$ cat config.mk
export PLATFORM = ihp-sg13g2
export DESIGN_NAME = fpu_addsub_pipe
export DESIGN_NICKNAME = d
export VERILOG_FILES = /design/src/rtl/fpu_addsub_pipe.sv
export SDC_FILE = /design/constraint.sdc
export NUM_CORES = 1
export LEC_CHECK = 0
export BUFFER_PORTS_ARGS = -buffer_cell sg13g2_buf_4
export CORE_MARGIN = 24
export CORE_UTILIZATION = 35
export CTS_CLUSTER_DIAMETER = 50
export DETAILED_ROUTE_END_ITERATION = 6
export PLACE_DENSITY = 0.49
export SYNTH_ARGS = -nofsm -noshare
export SYNTH_HDL_FRONTEND = slang
export SYNTH_SLANG_ARGS = --single-unit
$ cat constraint.sdc
create_clock -name i_clk -period 4.2 [get_ports i_clk]
set_input_delay 0.21 -clock i_clk [delete_from_list [all_inputs] [get_ports i_clk]]
set_output_delay 0.21 -clock i_clk [all_outputs]
set_load 0.01 [all_outputs]
$ cat src/rtl/fpu_addsub_pipe.sv
// Five-stage pipelined floating-point adder/subtractor (capture, align, add, normalize, round/pack).
// Denormals flush to zero; round-to-nearest-even; one global advance stalls all stages together.
module fpu_addsub_pipe #(
   parameter int EXP_W = 8,
   parameter int MAN_W = 23,
   parameter int TAG_W = 4
) (
   input  logic                 i_clk,
   input  logic                 i_rst_n,
   input  logic                 i_in_valid,
   output logic                 o_in_ready,
   input  logic [EXP_W+MAN_W:0] i_a,
   input  logic [EXP_W+MAN_W:0] i_b,
   input  logic                 i_sub,
   input  logic [TAG_W-1:0]     i_in_tag,
   output logic                 o_out_valid,
   input  logic                 i_out_ready,
   output logic [EXP_W+MAN_W:0] o_z,
   output logic [TAG_W-1:0]     o_out_tag,
   output logic [3:0]           o_flags
);
   localparam int W = 1 + EXP_W + MAN_W;
   localparam int F = MAN_W + 4;
   localparam int X = EXP_W + 2;
   localparam logic [EXP_W-1:0]    EXP_ONES  = '1;
   localparam logic [W-1:0]        QNAN      = {1'b0, EXP_ONES, 1'b1, {(MAN_W-1){1'b0}}};
   localparam logic [X-1:0]        ALIGN_MAX = X'(F - 1);
   localparam logic signed [X-1:0] EXP_INF   = {2'b00, EXP_ONES};
   localparam logic signed [X-1:0] EXP_ZERO  = '0;

   function automatic logic [X-1:0] lzc(input logic [F-1:0] v);
      logic [X-1:0] n;
      logic         done;
      n    = '0;
      done = 1'b0;
      for (int i = F - 1; i >= 0; i--) begin
         if (!done) begin
            if (v[i]) done = 1'b1;
            else      n = n + X'(1);
         end
      end
      return n;
   endfunction

   logic w_adv;
   assign w_adv      = ~o_out_valid | i_out_ready;
   assign o_in_ready = w_adv;

   // ---------------- stage 1: capture (SUB folded into B's sign) ----------------
   logic             r_s1_valid;
   logic [W-1:0]     r_s1_a, r_s1_b;
   logic [TAG_W-1:0] r_s1_tag;

   // NOTE: pipeline state uses non-blocking assignments so each stage samples its predecessor's pre-edge value.
   always_ff @(posedge i_clk or negedge i_rst_n) begin
      if (!i_rst_n) begin
         r_s1_valid <= 1'b0;
         r_s1_a     <= '0;
         r_s1_b     <= '0;
         r_s1_tag   <= '0;
      end else if (w_adv) begin
         r_s1_valid <= i_in_valid;
         r_s1_a     <= i_a;
         r_s1_b     <= {i_b[W-1] ^ i_sub, i_b[W-2:0]};
         r_s1_tag   <= i_in_tag;
      end
   end

   // ---------------- stage 2: classify, order by magnitude, align ----------------
   logic             w_sa, w_sb, w_za, w_zb, w_inf_a, w_inf_b, w_nan_a, w_nan_b, w_a_big;
   logic [EXP_W-1:0] w_ea, w_eb, w_exp_big;
   logic [MAN_W-1:0] w_fa, w_fb;
   logic [F-1:0]     w_sig_a, w_sig_b, w_sig_big, w_sig_sm, w_shifted, w_aligned;
   logic [X-1:0]     w_diff;
   logic             w_sign_big, w_lost, w_spec;
   logic [W-1:0]     w_spec_z;
   logic [3:0]       w_spec_f;

   assign {w_sa, w_ea, w_fa} = r_s1_a;
   assign {w_sb, w_eb, w_fb} = r_s1_b;
   assign w_za    = (w_ea == '0);
   assign w_zb    = (w_eb == '0);
   assign w_inf_a = (w_ea == EXP_ONES) && (w_fa == '0);
   assign w_inf_b = (w_eb == EXP_ONES) && (w_fb == '0);
   assign w_nan_a = (w_ea == EXP_ONES) && (w_fa != '0);
   assign w_nan_b = (w_eb == EXP_ONES) && (w_fb != '0);
   assign w_sig_a = w_za ? '0 : {1'b1, w_fa, 3'b000};
   assign w_sig_b = w_zb ? '0 : {1'b1, w_fb, 3'b000};
   assign w_a_big = {w_ea, w_fa} >= {w_eb, w_fb};
   assign w_spec  = w_nan_a | w_nan_b | w_inf_a | w_inf_b;

   always_comb begin
      w_sign_big = w_sb;
      w_exp_big  = w_eb;
      w_sig_big  = w_sig_b;
      w_sig_sm   = w_sig_a;
      w_diff     = {2'b00, w_eb} - {2'b00, w_ea};
      if (w_a_big) begin
         w_sign_big = w_sa;
         w_exp_big  = w_ea;
         w_sig_big  = w_sig_a;
         w_sig_sm   = w_sig_b;
         w_diff     = {2'b00, w_ea} - {2'b00, w_eb};
      end
      w_shifted = w_sig_sm >> w_diff;
      w_lost    = |(w_sig_sm & ~({F{1'b1}} << w_diff));
      if (w_diff >= ALIGN_MAX) w_aligned = {{(F-1){1'b0}}, |w_sig_sm};
      else                     w_aligned = {w_shifted[F-1:1], w_shifted[0] | w_lost};

      w_spec_z = {w_sb, EXP_ONES, {MAN_W{1'b0}}};
      w_spec_f = 4'b0000;
      if (w_nan_a || w_nan_b) begin
         w_spec_z = QNAN;
      end else if (w_inf_a && w_inf_b && (w_sa != w_sb)) begin
         w_spec_z = QNAN;
         w_spec_f = 4'b1000;
      end else if (w_inf_a) begin
         w_spec_z = {w_sa, EXP_ONES, {MAN_W{1'b0}}};
      end
   end

   logic             r_s2_valid, r_s2_sign, r_s2_eff_sub, r_s2_zsign, r_s2_spec;
   logic [TAG_W-1:0] r_s2_tag;
   logic [EXP_W-1:0] r_s2_exp;
   logic [F-1:0]     r_s2_big, r_s2_sm;
   logic [W-1:0]     r_s2_spec_z;
   logic [3:0]       r_s2_spec_f;

   always_ff @(posedge i_clk or negedge i_rst_n) begin
      if (!i_rst_n) begin
         r_s2_valid <= 1'b0; r_s2_sign <= 1'b0; r_s2_eff_sub <= 1'b0; r_s2_zsign <= 1'b0;
         r_s2_spec <= 1'b0; r_s2_tag <= '0; r_s2_exp <= '0; r_s2_big <= '0; r_s2_sm <= '0;
         r_s2_spec_z <= '0; r_s2_spec_f <= '0;
      end else if (w_adv) begin
         r_s2_valid   <= r_s1_valid;
         r_s2_tag     <= r_s1_tag;
         r_s2_sign    <= w_sign_big;
         r_s2_eff_sub <= w_sa ^ w_sb;
         r_s2_zsign   <= w_sa & w_sb;
         r_s2_exp     <= w_exp_big;
         r_s2_big     <= w_sig_big;
         r_s2_sm      <= w_aligned;
         r_s2_spec    <= w_spec;
         r_s2_spec_z  <= w_spec_z;
         r_s2_spec_f  <= w_spec_f;
      end
   end

   // ---------------- stage 3: magnitude add/subtract (big >= small, never negative) ----------------
   logic [F:0]              w_sum;
   logic                    r_s3_valid, r_s3_sign, r_s3_zsign, r_s3_spec;
   logic [TAG_W-1:0]        r_s3_tag;
   logic signed [X-1:0]     r_s3_exp;
   logic [F:0]              r_s3_sum;
   logic [W-1:0]            r_s3_spec_z;
   logic [3:0]              r_s3_spec_f;

   assign w_sum = r_s2_eff_sub ? ({1'b0, r_s2_big} - {1'b0, r_s2_sm})
                               : ({1'b0, r_s2_big} + {1'b0, r_s2_sm});

   always_ff @(posedge i_clk or negedge i_rst_n) begin
      if (!i_rst_n) begin
         r_s3_valid <= 1'b0; r_s3_sign <= 1'b0; r_s3_zsign <= 1'b0; r_s3_spec <= 1'b0;
         r_s3_tag <= '0; r_s3_exp <= '0; r_s3_sum <= '0; r_s3_spec_z <= '0; r_s3_spec_f <= '0;
      end else if (w_adv) begin
         r_s3_valid  <= r_s2_valid;
         r_s3_tag    <= r_s2_tag;
         r_s3_sign   <= r_s2_sign;
         r_s3_zsign  <= r_s2_zsign;
         r_s3_exp    <= {2'b00, r_s2_exp};
         r_s3_sum    <= w_sum;
         r_s3_spec   <= r_s2_spec;
         r_s3_spec_z <= r_s2_spec_z;
         r_s3_spec_f <= r_s2_spec_f;
      end
   end

   // ---------------- stage 4: normalize ----------------
   logic [X-1:0]        w_lz;
   logic [F-1:0]        w_norm;
   logic signed [X-1:0] w_norm_exp;

   assign w_lz = lzc(r_s3_sum[F-1:0]);

   always_comb begin
      if (r_s3_sum[F]) begin
         w_norm     = {r_s3_sum[F:2], r_s3_sum[1] | r_s3_sum[0]};
         w_norm_exp = r_s3_exp + X'(1);
      end else begin
         w_norm     = r_s3_sum[F-1:0] << w_lz;
         w_norm_exp = r_s3_exp - w_lz;
      end
   end

   logic                r_s4_valid, r_s4_sign, r_s4_zsign, r_s4_zero, r_s4_spec;
   logic [TAG_W-1:0]    r_s4_tag;
   logic signed [X-1:0] r_s4_exp;
   logic [F-1:0]        r_s4_norm;
   logic [W-1:0]        r_s4_spec_z;
   logic [3:0]          r_s4_spec_f;

   always_ff @(posedge i_clk or negedge i_rst_n) begin
      if (!i_rst_n) begin
         r_s4_valid <= 1'b0; r_s4_sign <= 1'b0; r_s4_zsign <= 1'b0; r_s4_zero <= 1'b0;
         r_s4_spec <= 1'b0; r_s4_tag <= '0; r_s4_exp <= '0; r_s4_norm <= '0;
         r_s4_spec_z <= '0; r_s4_spec_f <= '0;
      end else if (w_adv) begin
         r_s4_valid  <= r_s3_valid;
         r_s4_tag    <= r_s3_tag;
         r_s4_sign   <= r_s3_sign;
         r_s4_zsign  <= r_s3_zsign;
         r_s4_zero   <= (r_s3_sum == '0);
         r_s4_exp    <= w_norm_exp;
         r_s4_norm   <= w_norm;
         r_s4_spec   <= r_s3_spec;
         r_s4_spec_z <= r_s3_spec_z;
         r_s4_spec_f <= r_s3_spec_f;
      end
   end

   // ---------------- stage 5: round to nearest even, range check, pack ----------------
   logic                w_inc, w_nx;
   logic [MAN_W+1:0]    w_mant;
   logic signed [X-1:0] w_exp_r;
   logic [MAN_W-1:0]    w_frac;
   logic [W-1:0]        w_z;
   logic [3:0]          w_flags;

   assign w_inc   = r_s4_norm[2] & (r_s4_norm[1] | r_s4_norm[0] | r_s4_norm[3]);
   assign w_nx    = |r_s4_norm[2:0];
   assign w_mant  = {1'b0, r_s4_norm[F-1:3]} + (MAN_W+2)'(w_inc);
   assign w_exp_r = r_s4_exp + {{(X-1){1'b0}}, w_mant[MAN_W+1]};
   assign w_frac  = w_mant[MAN_W+1] ? w_mant[MAN_W:1] : w_mant[MAN_W-1:0];

   always_comb begin
      w_z     = {r_s4_sign, w_exp_r[EXP_W-1:0], w_frac};
      w_flags = {3'b000, w_nx};
      if (r_s4_spec) begin
         w_z     = r_s4_spec_z;
         w_flags = r_s4_spec_f;
      end else if (r_s4_zero) begin
         w_z     = {r_s4_zsign, {(W-1){1'b0}}};
         w_flags = 4'b0000;
      end else if (w_exp_r >= EXP_INF) begin
         w_z     = {r_s4_sign, EXP_ONES, {MAN_W{1'b0}}};
         w_flags = 4'b0101;
      end else if (w_exp_r <= EXP_ZERO) begin
         w_z     = {r_s4_sign, {(W-1){1'b0}}};
         w_flags = 4'b0011;
      end
   end

   always_ff @(posedge i_clk or negedge i_rst_n) begin
      if (!i_rst_n) begin
         o_out_valid <= 1'b0;
         o_z         <= '0;
         o_out_tag   <= '0;
         o_flags     <= '0;
      end else if (w_adv) begin
         o_out_valid <= r_s4_valid;
         o_z         <= w_z;
         o_out_tag   <= r_s4_tag;
         o_flags     <= w_flags;
      end
   end
endmodule

# After elaboration in Yosys (flattened, before gate mapping)
# Index checks and enable logic that the tools add are counted.
[op_classes]
addsub = 34
bitwise = 15
shifts = 3
muxes = 129
n_reduce_logical = 17
n_lt_le_gt_ge = 4
n_eq_ne = 3
[op_table]
columns = ["op", "n"]
rows = [
  ["10-bit two-way mux", 54],
  ["10-bit by 1-bit adder with 10-bit output, second input constant", 26],
  ["27-bit two-way mux", 6],
  ["32-bit two-way mux", 5],
  ["31-bit two-way mux", 2],
  ["27-bit OR reduction", 2],
  ["1-bit two-way mux", 53],
  ["23-bit logical NOT", 2],
  ["23-bit nonzero test", 2],
  ["31-bit greater-or-equal comparator", 1],
  ["27-bit by 27-bit adder with 28-bit output", 1],
  ["28-bit logical NOT", 1],
  ["28-bit two-way mux", 1],
  ["27-bit by 27-bit subtractor with 28-bit output", 1],
  ["27-bit AND", 1],
  ["27-bit inverter", 1],
  ["27-bit by 10-bit left shift with 27-bit output", 1],
  ["27-bit by 10-bit left shift with 27-bit output, first input constant", 1],
  ["27-bit by 10-bit right shift with 27-bit output", 1],
  ["24-bit by 1-bit adder with 25-bit output", 1],
  ["23-bit two-way mux", 1],
  ["8-bit by 8-bit subtractor with 9-bit output", 2],
  ["8-bit equality test, second input constant", 2],
  ["8-bit logical NOT", 2],
  ["other kinds (18)", 35],
]
[word_totals]
inputBits = 73
ff_bits = 379
out_inout_bits = 42
word_cells = 243

# Logic depth before layout (Yosys ltp)
# Gate-level depths: netlist of the first run.
[logic_depth]
depth_word = 81
depth_mapped = 24
mapped_depth_nobuf = 16

# Least setup slack after synthesis of the first run
# OpenSTA, ideal clock, no wires.
[synth_timing]
kind = "reg-to-reg"
from = "reg r_s4_norm[2]"
to = "reg o_z[15]"
setup_time_ps = 127
arrival_ps = 2822
t_required_ps = 4073
path_buffers = 7
stages_incl_launch_ff = 23
period_less_slack_ps = 2949
setup_slack_ps = 1251
cell_sequence = "dfrbpq_1 > buf_8 > and4_1 > buf_8 > nand4_1 > nor4_2 > nand4_1 > nor2_2 > and4_1 > buf_8 > and4_1 > buf_8 > nand4_1 > nor3_2 > or2_2 > nor2_2 > nor3_2 > and2_1 > buf_8 > nand3_1 > buf_4 > buf_16 > o21ai_1"
[synth_between]
elab_chain_len = 8
elab_cells_between_ends = 10
classes_between = "2 x add/sub; 2 x order compare; 5 x mux; 1 x bitwise"
[synth_lines]
columns = ["item", "line", "text"]
rows = [
  ["start: declaration", "198", "logic [F-1:0] r_s4_norm;"],
  ["start signal: assignment", "214", "r_s4_norm <= w_norm;"],
  ["1-bit AND (*)", "229", "assign w_inc = r_s4_norm[2] & (r_s4_norm[1] | r_s4_norm[0] | r_s4_norm[3]);"],
  ["24-bit by 1-bit adder with 25-bit output (*)", "231", "assign w_mant = {1'b0, r_s4_norm[F-1:3]} + (MAN_W+2)'(w_inc);"],
  ["10-bit by 1-bit adder with 10-bit output", "232", "assign w_exp_r = r_s4_exp + {{(X-1){1'b0}}, w_mant[MAN_W+1]};"],
  ["10-bit by 1-bit less-or-equal comparator with 1-bit output", "247", "end else if (w_exp_r <= EXP_ZERO) begin"],
  ["31-bit two-way mux", "247", ""],
  ["31-bit two-way mux (*)", "244", "end else if (w_exp_r >= EXP_INF) begin"],
  ["32-bit two-way mux (*)", "241", "end else if (r_s4_zero) begin"],
  ["32-bit two-way mux (*)", "238", "if (r_s4_spec) begin"],
  ["end signal: assignment", "261", "o_z <= w_z;"],
  ["end: declaration", "18", "output logic [EXP_W+MAN_W:0] o_z,"],
]
# Mark *: on every way between the ends. The rest lies on a longest branch, timed or not.
# A chain may end at the register's enable or synchronous reset.

# Final worst setup path of the first run
[layout_timing]
from = "reg r_s1_a[24]"
to = "reg r_s2_sm[0]"
[layout_between]
elab_chain_len = 8
elab_cells_between_ends = 16
classes_between = "2 x add/sub; 2 x order compare; 2 x shift; 4 x mux; 3 x bitwise; 3 x reduce/logical"
[layout_lines]
columns = ["item", "line", "text"]
rows = [
  ["start: declaration", "51", "logic [W-1:0] r_s1_a, r_s1_b;"],
  ["start signal: assignment", "63", "r_s1_a <= i_a;"],
  ["31-bit greater-or-equal comparator (tied with other cells)", "89", "assign w_a_big = {w_ea, w_fa} >= {w_eb, w_fb};"],
  ["10-bit two-way mux", "98", "if (w_a_big) begin"],
  ["27-bit by 10-bit left shift with 27-bit output", "106", "w_lost = |(w_sig_sm & ~({F{1'b1}} << w_diff));"],
  ["27-bit inverter", "106", ""],
  ["27-bit AND", "106", ""],
  ["27-bit OR reduction", "106", ""],
  ["1-bit bitwise OR", "108", "else w_aligned = {w_shifted[F-1:1], w_shifted[0] | w_lost};"],
  ["27-bit two-way mux (*)", "107", "if (w_diff >= ALIGN_MAX) w_aligned = {{(F-1){1'b0}}, |w_sig_sm};"],
  ["end signal: assignment", "142", "r_s2_sm <= w_aligned;"],
  ["end: declaration", "125", "logic [F-1:0] r_s2_big, r_s2_sm;"],
]
# Marks and branches as above.

==> results of run 1 <==
## flip-flops by register name (all words and copies together), names as in the netlist, 3 cells and up
name         count
o_out_tag        4
r_s1_b          32
r_s2_sm         27
r_s4_norm       27
r_s1_tag         4
r_s3_tag         4
o_z             32
r_s2_exp         8
r_s2_tag         4
r_s3_spec_z      3
r_s3_exp         8
r_s1_a          32
o_flags          4
r_s3_sum        28
r_s2_spec_z      3
r_s2_big        24
r_s4_spec_z      3
r_s4_exp        10
r_s4_tag         4
## worst max-delay path, stage by stage, from the launching register on
cell      delay [ns]
dfrbpq_1        0.29
xor2_1          0.24
nor2_1          0.25
nand4_1         0.28
nor2_1          0.11
nand3_1         0.12
a21oi_1         0.32
or2_1           0.29
mux2_1          0.23
xor2_1          0.20
nor3_1          0.42
o21ai_1         0.23
a221oi_1        0.21
a21oi_1         0.10
nor4_1          0.31
a22oi_1         0.11
## cells by family (layout without fill, tap and decap cells)
logic type	after synthesis	after routing	synth area share (%)
multiplexers	214	214	11.56
flip-flops	280	280	37.90
buffers and inverters	447	536	9.380
XOR/XNOR	131	131	5.254
AO/OA/AOI/OAI	546	546	15.08
AND/OR/NAND/NOR	866	866	20.83
## cell type report
class                      instances  area (sq um)
clock buffer                      76          3339
clock inverter                    25         179.6
fill                            6409         61840
inverter                         106         578.8
multi-input combinational       1757         19080
sequential                       280         13720
timing repair buffer             329          3226
## power by group through the flow
stage	clock network (mW)	registers, mW	logic (mW)
2_1_floorplan	0	5.35	6.48
3_3_place_gp	0	5.91	7.77
3_5_place_dp	0	5.92	7.81
4_1_cts	3.62	5.90	7.84
5_1_grt	3.74	6.01	8.67
6_report	3.59	5.88	7.81
## stage by stage
| step | worst slack [ns] | hold WS [ns] | utilization [%] | instance area [sq um] | std cells |
|---|---|---|---|---|---|
| floorplan | 1.251 | 0.2625 | - | 36200 | 2484 |
| global placement | 0.4172 | 0.2733 | 35.90 | 36610 | 2472 |
| detailed placement | 0.3878 | 0.2773 | 35.90 | 36610 | 2472 |
| CTS | 0.3469 | 0.01580 | 39.35 | 40120 | 2573 |
| global route | 0.003398 | 0.03029 | 39.35 | 40120 | 2573 |
| finish | 0.3408 | 0.08203 | 39.35 | 40120 | 2573 |
## worst paths after layout
check	start	to	slack (ns)	cells after the start
worst max-delay path	r_s1_a[24]$_DFFE_PN0P_	r_s2_sm[0]$_DFFE_PN0P_	0.34	15
worst min-delay path	i_b[14]	r_s1_b[14]$_DFFE_PN0P_	0.08	3
max in group asynchronous	i_rst_n	r_s2_big[6]$_DFFE_PN0P_	2.84	6
worst min register to register	r_s3_zsign$_DFFE_PN0P_	r_s3_zsign$_DFFE_PN0P_	0.28	2
min in group asynchronous	i_rst_n	r_s2_exp[3]$_DFFE_PN0P_	0.34	2
worst max register to register	r_s1_a[24]$_DFFE_PN0P_	r_s2_sm[0]$_DFFE_PN0P_	0.34	15
## routing by layer
metal   global-route usage, %  routed length (um)  vias up  part of all wire (%)
Metal4                 0.1323                2850        0                   3.6
Metal3                  12.02               35410      413                    44
Metal1                      -                   -     8854                     -
Metal2                  18.71               41560     8018                    52
Metal5                      0                   0        -                     0
## cell usage in the layout, fill, tap and decap left out, types with 9 or more instances in the layout
cell type,netlist,routed
and2_1,64,64
xor2_1,41,41
and3_1,12,12
inv_2,1,13
and4_1,14,14
o21ai_1,256,256
xnor2_1,90,90
nand4_1,34,34
nor4_1,31,31
inv_1,105,114
buf_16,2,71
a21o_1,32,32
a221oi_1,39,39
nand3b_1,14,14
nand2b_1,56,56
a21oi_1,124,124
a22oi_1,93,93
mux2_1,199,199
mux4_1,15,15
or4_1,9,9
nor3_1,62,62
or3_1,9,9
dfrbpq_1,280,280
nor2_1,162,162
nand2_1,256,256
buf_1,277,209
nand3_1,79,79
or2_1,19,19
buf_4,12,114
nor2b_1,33,33
==> results.md, run 1 <==
* Status: complete, no violations
* H-tree depth at 3
* Ports at 115
* CP Capture Type: register
* Synth Flop Type: dfrbpq_1
* Psw at 6.140 mW
* Area Growth Syn to Fin at 10.85%
* Crit path launch type: register
* DR WL/cell at 31.02 um
* Worst-Margin Slew at 0.4969 ns
* Chip Width at 369.6 um
* Worst rel slew slack at 80.18%
* Share of the synthesized area in the top cell type at 37.90%
* Min Tclk post-route at 3.859 ns
* Hold-fix buffers, CTS at 0
* Num CTS Buffers at 60
* Power Internal at 11.13 mW
* Pins over their fanout limit at 0
* Synth area leader: dfrbpq_1
* Root Driver: buf_16
* Synth cell count leaders: dfrbpq_1 (280), buf_1 (277), nand2_1 (256), o21ai_1 (256), mux2_1 (199)
* DIE AREA at 0.1366 sq mm
* TritonCTS clock tree: done
* Final hold viol count at 0
* Req. time, crit path at 4.35 ns
* Comb power frac at 45.2%
* Post-synth net total at 2557
* Hold Crit Class: in2reg
* Top cells by area, synth: dfrbpq_1 (38%), mux2_1 (10%), o21ai_1 (6.4%)
* Longest Clk Path Bufs at 3
* Peak supply drop at 14.08 mV
* First-pass GRT wire length at 124000 um
* Pwr Total at 17.27 mW
* PD cells at 430.5 mW/mm^2
* Count of different cell masters after synthesis at 37
* FP Rows at 84
* Number of well taps at 0
* Leakage power at 4105 nW
* F_max at 259.1 MHz
* Initial antenna violation count at 0
* Core ar. at 0.1020 sq mm
* Layout net count at 2607
* Clk Latency, worst-skew pair at 0.29 ns
* Postcts setup bufs at 0
* Remaining Overflow, GRT at 0
* PortBufs at 114
* Mapped cell area at 0.03620 sq mm
* Max cap viols at 0
* Clock skew at 0.01410 ns
* Setup TNS at 0 ns
* Die height at 369.6 um
* Clk network pwr share at 20.8%
* Starting density of the core at 35.50%
* Wirelength, routed at 79820 um
* TritonCTS Sinks at 280
* Largest net degree at the start of global routing at 9
* DRT iter0 DRCs at 865
* RSZ-0062 raised after global routing: false
* Post-CTS resize count at 0
* GRT Util Overall at 7.550%
* Via/cell ratio at 6.718
* Sequential area share after synthesis at 37.90%
* Worst-path maximum fanout at 8
* Gate Count Post-Synth at 2484
* #FFs+latches synth at 280
* Clock slew at reported path FFs at 0.02 ns
* Diode count at 0
* Syn Area/Cell at 14.57 sq um
* GPL Wtd Cong at 0.4953
* # setup viols final at 0
* Fin. max-slew vios at 0
* Vias in the first global route at 17692
* Reg power frac at 34.0%
* DP HPWL at 64430 um
* Critical path arrival at 4.00 ns
* DR pass1 iterations at 4
* Period utilization at 91.88%
* Yosys warning total at 1
* Sw frac at 35.55%
* Via count at 17285
* CP Class: reg2reg
* Most frequent cell after synthesis: dfrbpq_1
* Antenna violation net count after detailed routing at 0
* DRC viols at 0
* Share of layout cells above drive strength 1 at 8.822%
Note: power is estimated with default switching activity, not from simulation.
==> run 2, diff against run 1 <==
--- a/config.mk
+++ b/config.mk
@@ -10,7 +10,7 @@
 export CORE_UTILIZATION = 35
 export CTS_CLUSTER_DIAMETER = 50
 export DETAILED_ROUTE_END_ITERATION = 6
-export PLACE_DENSITY = 0.49
+export PLACE_DENSITY = 0.51
 export SYNTH_ARGS = -nofsm -noshare
 export SYNTH_HDL_FRONTEND = slang
 export SYNTH_SLANG_ARGS = --single-unit
==> constraint.sdc (replaced) <==
create_clock -name i_clk -period 3.4 [get_ports i_clk]
set_input_delay 0.17 -clock i_clk [delete_from_list [all_inputs] [get_ports i_clk]]
set_output_delay 0.17 -clock i_clk [all_outputs]
set_load 0.01 [all_outputs]
==> results.md, run 2 (synthesized netlist as in run 1, its figures left out) <==
* Status: complete, no violations
* PortBufs at 114
* Via/cell ratio at 6.555
* Metal2 Wirelength at 42180 um
* Critical path arrival at 3.35 ns
* FP Rows at 84
* DRC viols at 0
* Ports at 115
* Metal4 routed WL at 3050 um
* Worst rel slew slack at 81.26%
* R2r setup slk at 0.21 ns
* Remaining Overflow, GRT at 0
* Metal3 Routed Length at 35420 um
* Min Tclk post-route at 3.191 ns
* DR WL/cell at 29.62 um
* TritonCTS clock tree: done
* Commonest non-fill, non-tap cell in the layout: buf_1
* PD cells at 517.5 mW/mm^2
* Hold depth at 3
* Chip Width at 369.6 um
* # setup viols final at 0
* Sw frac at 35.56%
* Largest net degree at the start of global routing at 9
* Largest registers: o_z (32), r_s1_a (32), r_s1_b (32)
* Antenna violation net count after detailed routing at 0
* Comb power frac at 47.6%
* Diode count at 0
* Hold Crit Class: in2reg
* Worst Hold End: r_s1_b[12]$_DFFE_PN0P_
* Leakage power at 4022 nW
* Placed Area at 0.03749 sq mm
* Via count at 17876
* Die height at 369.6 um
* Pins over their fanout limit at 0
* GPL Wtd Cong at 0.4985
* GRT Util Overall at 7.566%
* Crit path launch type: register
* Period utilization at 93.85%
* Clock slew at reported path FFs at 0.02 ns
* Peak supply drop at 10.75 mV
* Post-route setup slack at 0.2092 ns
* Final hold viol count at 0
* Most frequent cells in the layout: buf_1 (329), dfrbpq_1 (277), nand2_1 (256), o21ai_1 (256), mux2_1 (199)
* Longest Clk Path Bufs at 3
* Num CTS Buffers at 54
* H-tree depth at 3
* Clock skew at 0.01944 ns
* Root Driver: buf_16
* CP Class: reg2reg
* Worst reg-to-reg path cell count at 19
* Fin. max-slew vios at 0
* DIE AREA at 0.1366 sq mm
* Req. time, crit path at 3.56 ns
* Core ar. at 0.1020 sq mm
* Post-route cell area at 0.04132 sq mm
* Worst hold slack at 0.05200 ns
* Area Growth Syn to Fin at 14.16%
* Share of layout cells above drive strength 1 at 9.278%
* Final non-filler cell total at 2727
* Placed cells at 2572
* DRT iter0 DRCs at 1072
* Vias in the first global route at 18227
* TritonCTS Sinks at 280
* Power Internal at 13.78 mW
* Setup crit start: r_s4_norm[4]$_DFFE_PN0P_
* First-pass GRT wire length at 124300 um
* Clk Latency, worst-skew pair at 0.29 ns
* Layout net count at 2772
* Starting density of the core at 35.50%
* Wirelength, routed at 80780 um
* Worst R2R Start: r_s4_norm[4]$_DFFE_PN0P_
* Clk network pwr share at 18.5%
* Pre-CTS setup slack at -0.09892 ns
* Max cap viols at 0
* Worst-path maximum fanout at 8
* CP Capture Type: register
* Psw at 7.603 mW
* Final Core Density at 40.52%
* F_max at 313.4 MHz
* Worst-Margin Slew at 0.4699 ns
* DR pass1 iterations at 4
* Number of well taps at 0
* Critical hold path startpoint: i_b[12]
* Filler cells at 6443
* DP HPWL at 65470 um
* FF-to-FF End: o_z[20]$_DFFE_PN0P_
* Reg power frac at 33.8%
* Initial antenna violation count at 0
[run 2: worst max-delay path by stage]
stage | endpoint | cells after the start
after floorplan | o_z[15]$_DFFE_PN0P_ | 22
after global placement | o_z[11]$_DFFE_PN0P_ | 17
after detailed placement | o_z[19]$_DFFE_PN0P_ | 18
after CTS | o_z[20]$_DFFE_PN0P_ | 18
after global routing | o_z[20]$_DFFE_PN0P_ | 19
final | o_z[20]$_DFFE_PN0P_ | 19
[run 2: per-stage QoR]
stage | power, mW | setup TNS [ns]
detailed placement | 17.38 | -0.7551
global route | 22.77 | -0.007522
floorplan | 14.61 | 0
CTS | 21.38 | 0
global placement | 17.24 | 0
finish | 21.38 | 0
[run 2: routing by layer]
layer   part of all wire [%]  GRT usage [%]  vias up
Metal2                    52          18.58     8240
Metal5                  0.17        0.04723        -
Metal4                   3.8         0.1754        7
Metal1                     -              -     9185
Metal3                    44          12.10      444
[run 2: cell type report]
cell class | instances | area, sq um | share of cell area (%)
sequential | 280 | 13720 | 33.21
clock buffer | 67 | 2952 | 7.144
inverter | 106 | 578.8 | 1.401
clock inverter | 17 | 125.2 | 0.3030
timing repair buffer | 500 | 4824 | 11.68
multi-input combinational | 1757 | 19120 | 46.27
[run 2: power by group through the flow]
stage                     Clock (mW)  Combinational (mW)  Sequential [mW]
after global routing            4.13                11.2             7.40
after CTS                       4.00                10.1             7.26
final                           3.96                10.2             7.23
after floorplan                    0                8.00             6.61
after global placement             0                9.98             7.26
after detailed placement           0                10.1             7.29
[run 2: critical path, cell delays in order (launching register included)]
cell and delay [ns]:
dfrbpq_2 0.19, and4_2 0.20, nand4_1 0.18, nor4_2 0.20, nand4_1 0.16, buf_1 0.11, nor2_2 0.11, and4_1 0.24
and4_1 0.23, nand4_1 0.18, nor3_2 0.17, or2_2 0.13, nor2_2 0.04, nor3_2 0.10, and2_2 0.18, nand3_1 0.13
buf_2 0.15, buf_2 0.10, buf_1 0.14, o21ai_1 0.12
[run 2: repair_timing]
item                       CTS  global route
resized for setup            0            15
hold buffers                10            10
setup buffers               37            19
hold endpoints to repair    10            10
setup endpoints to repair   16            50
pin swaps                    3            11
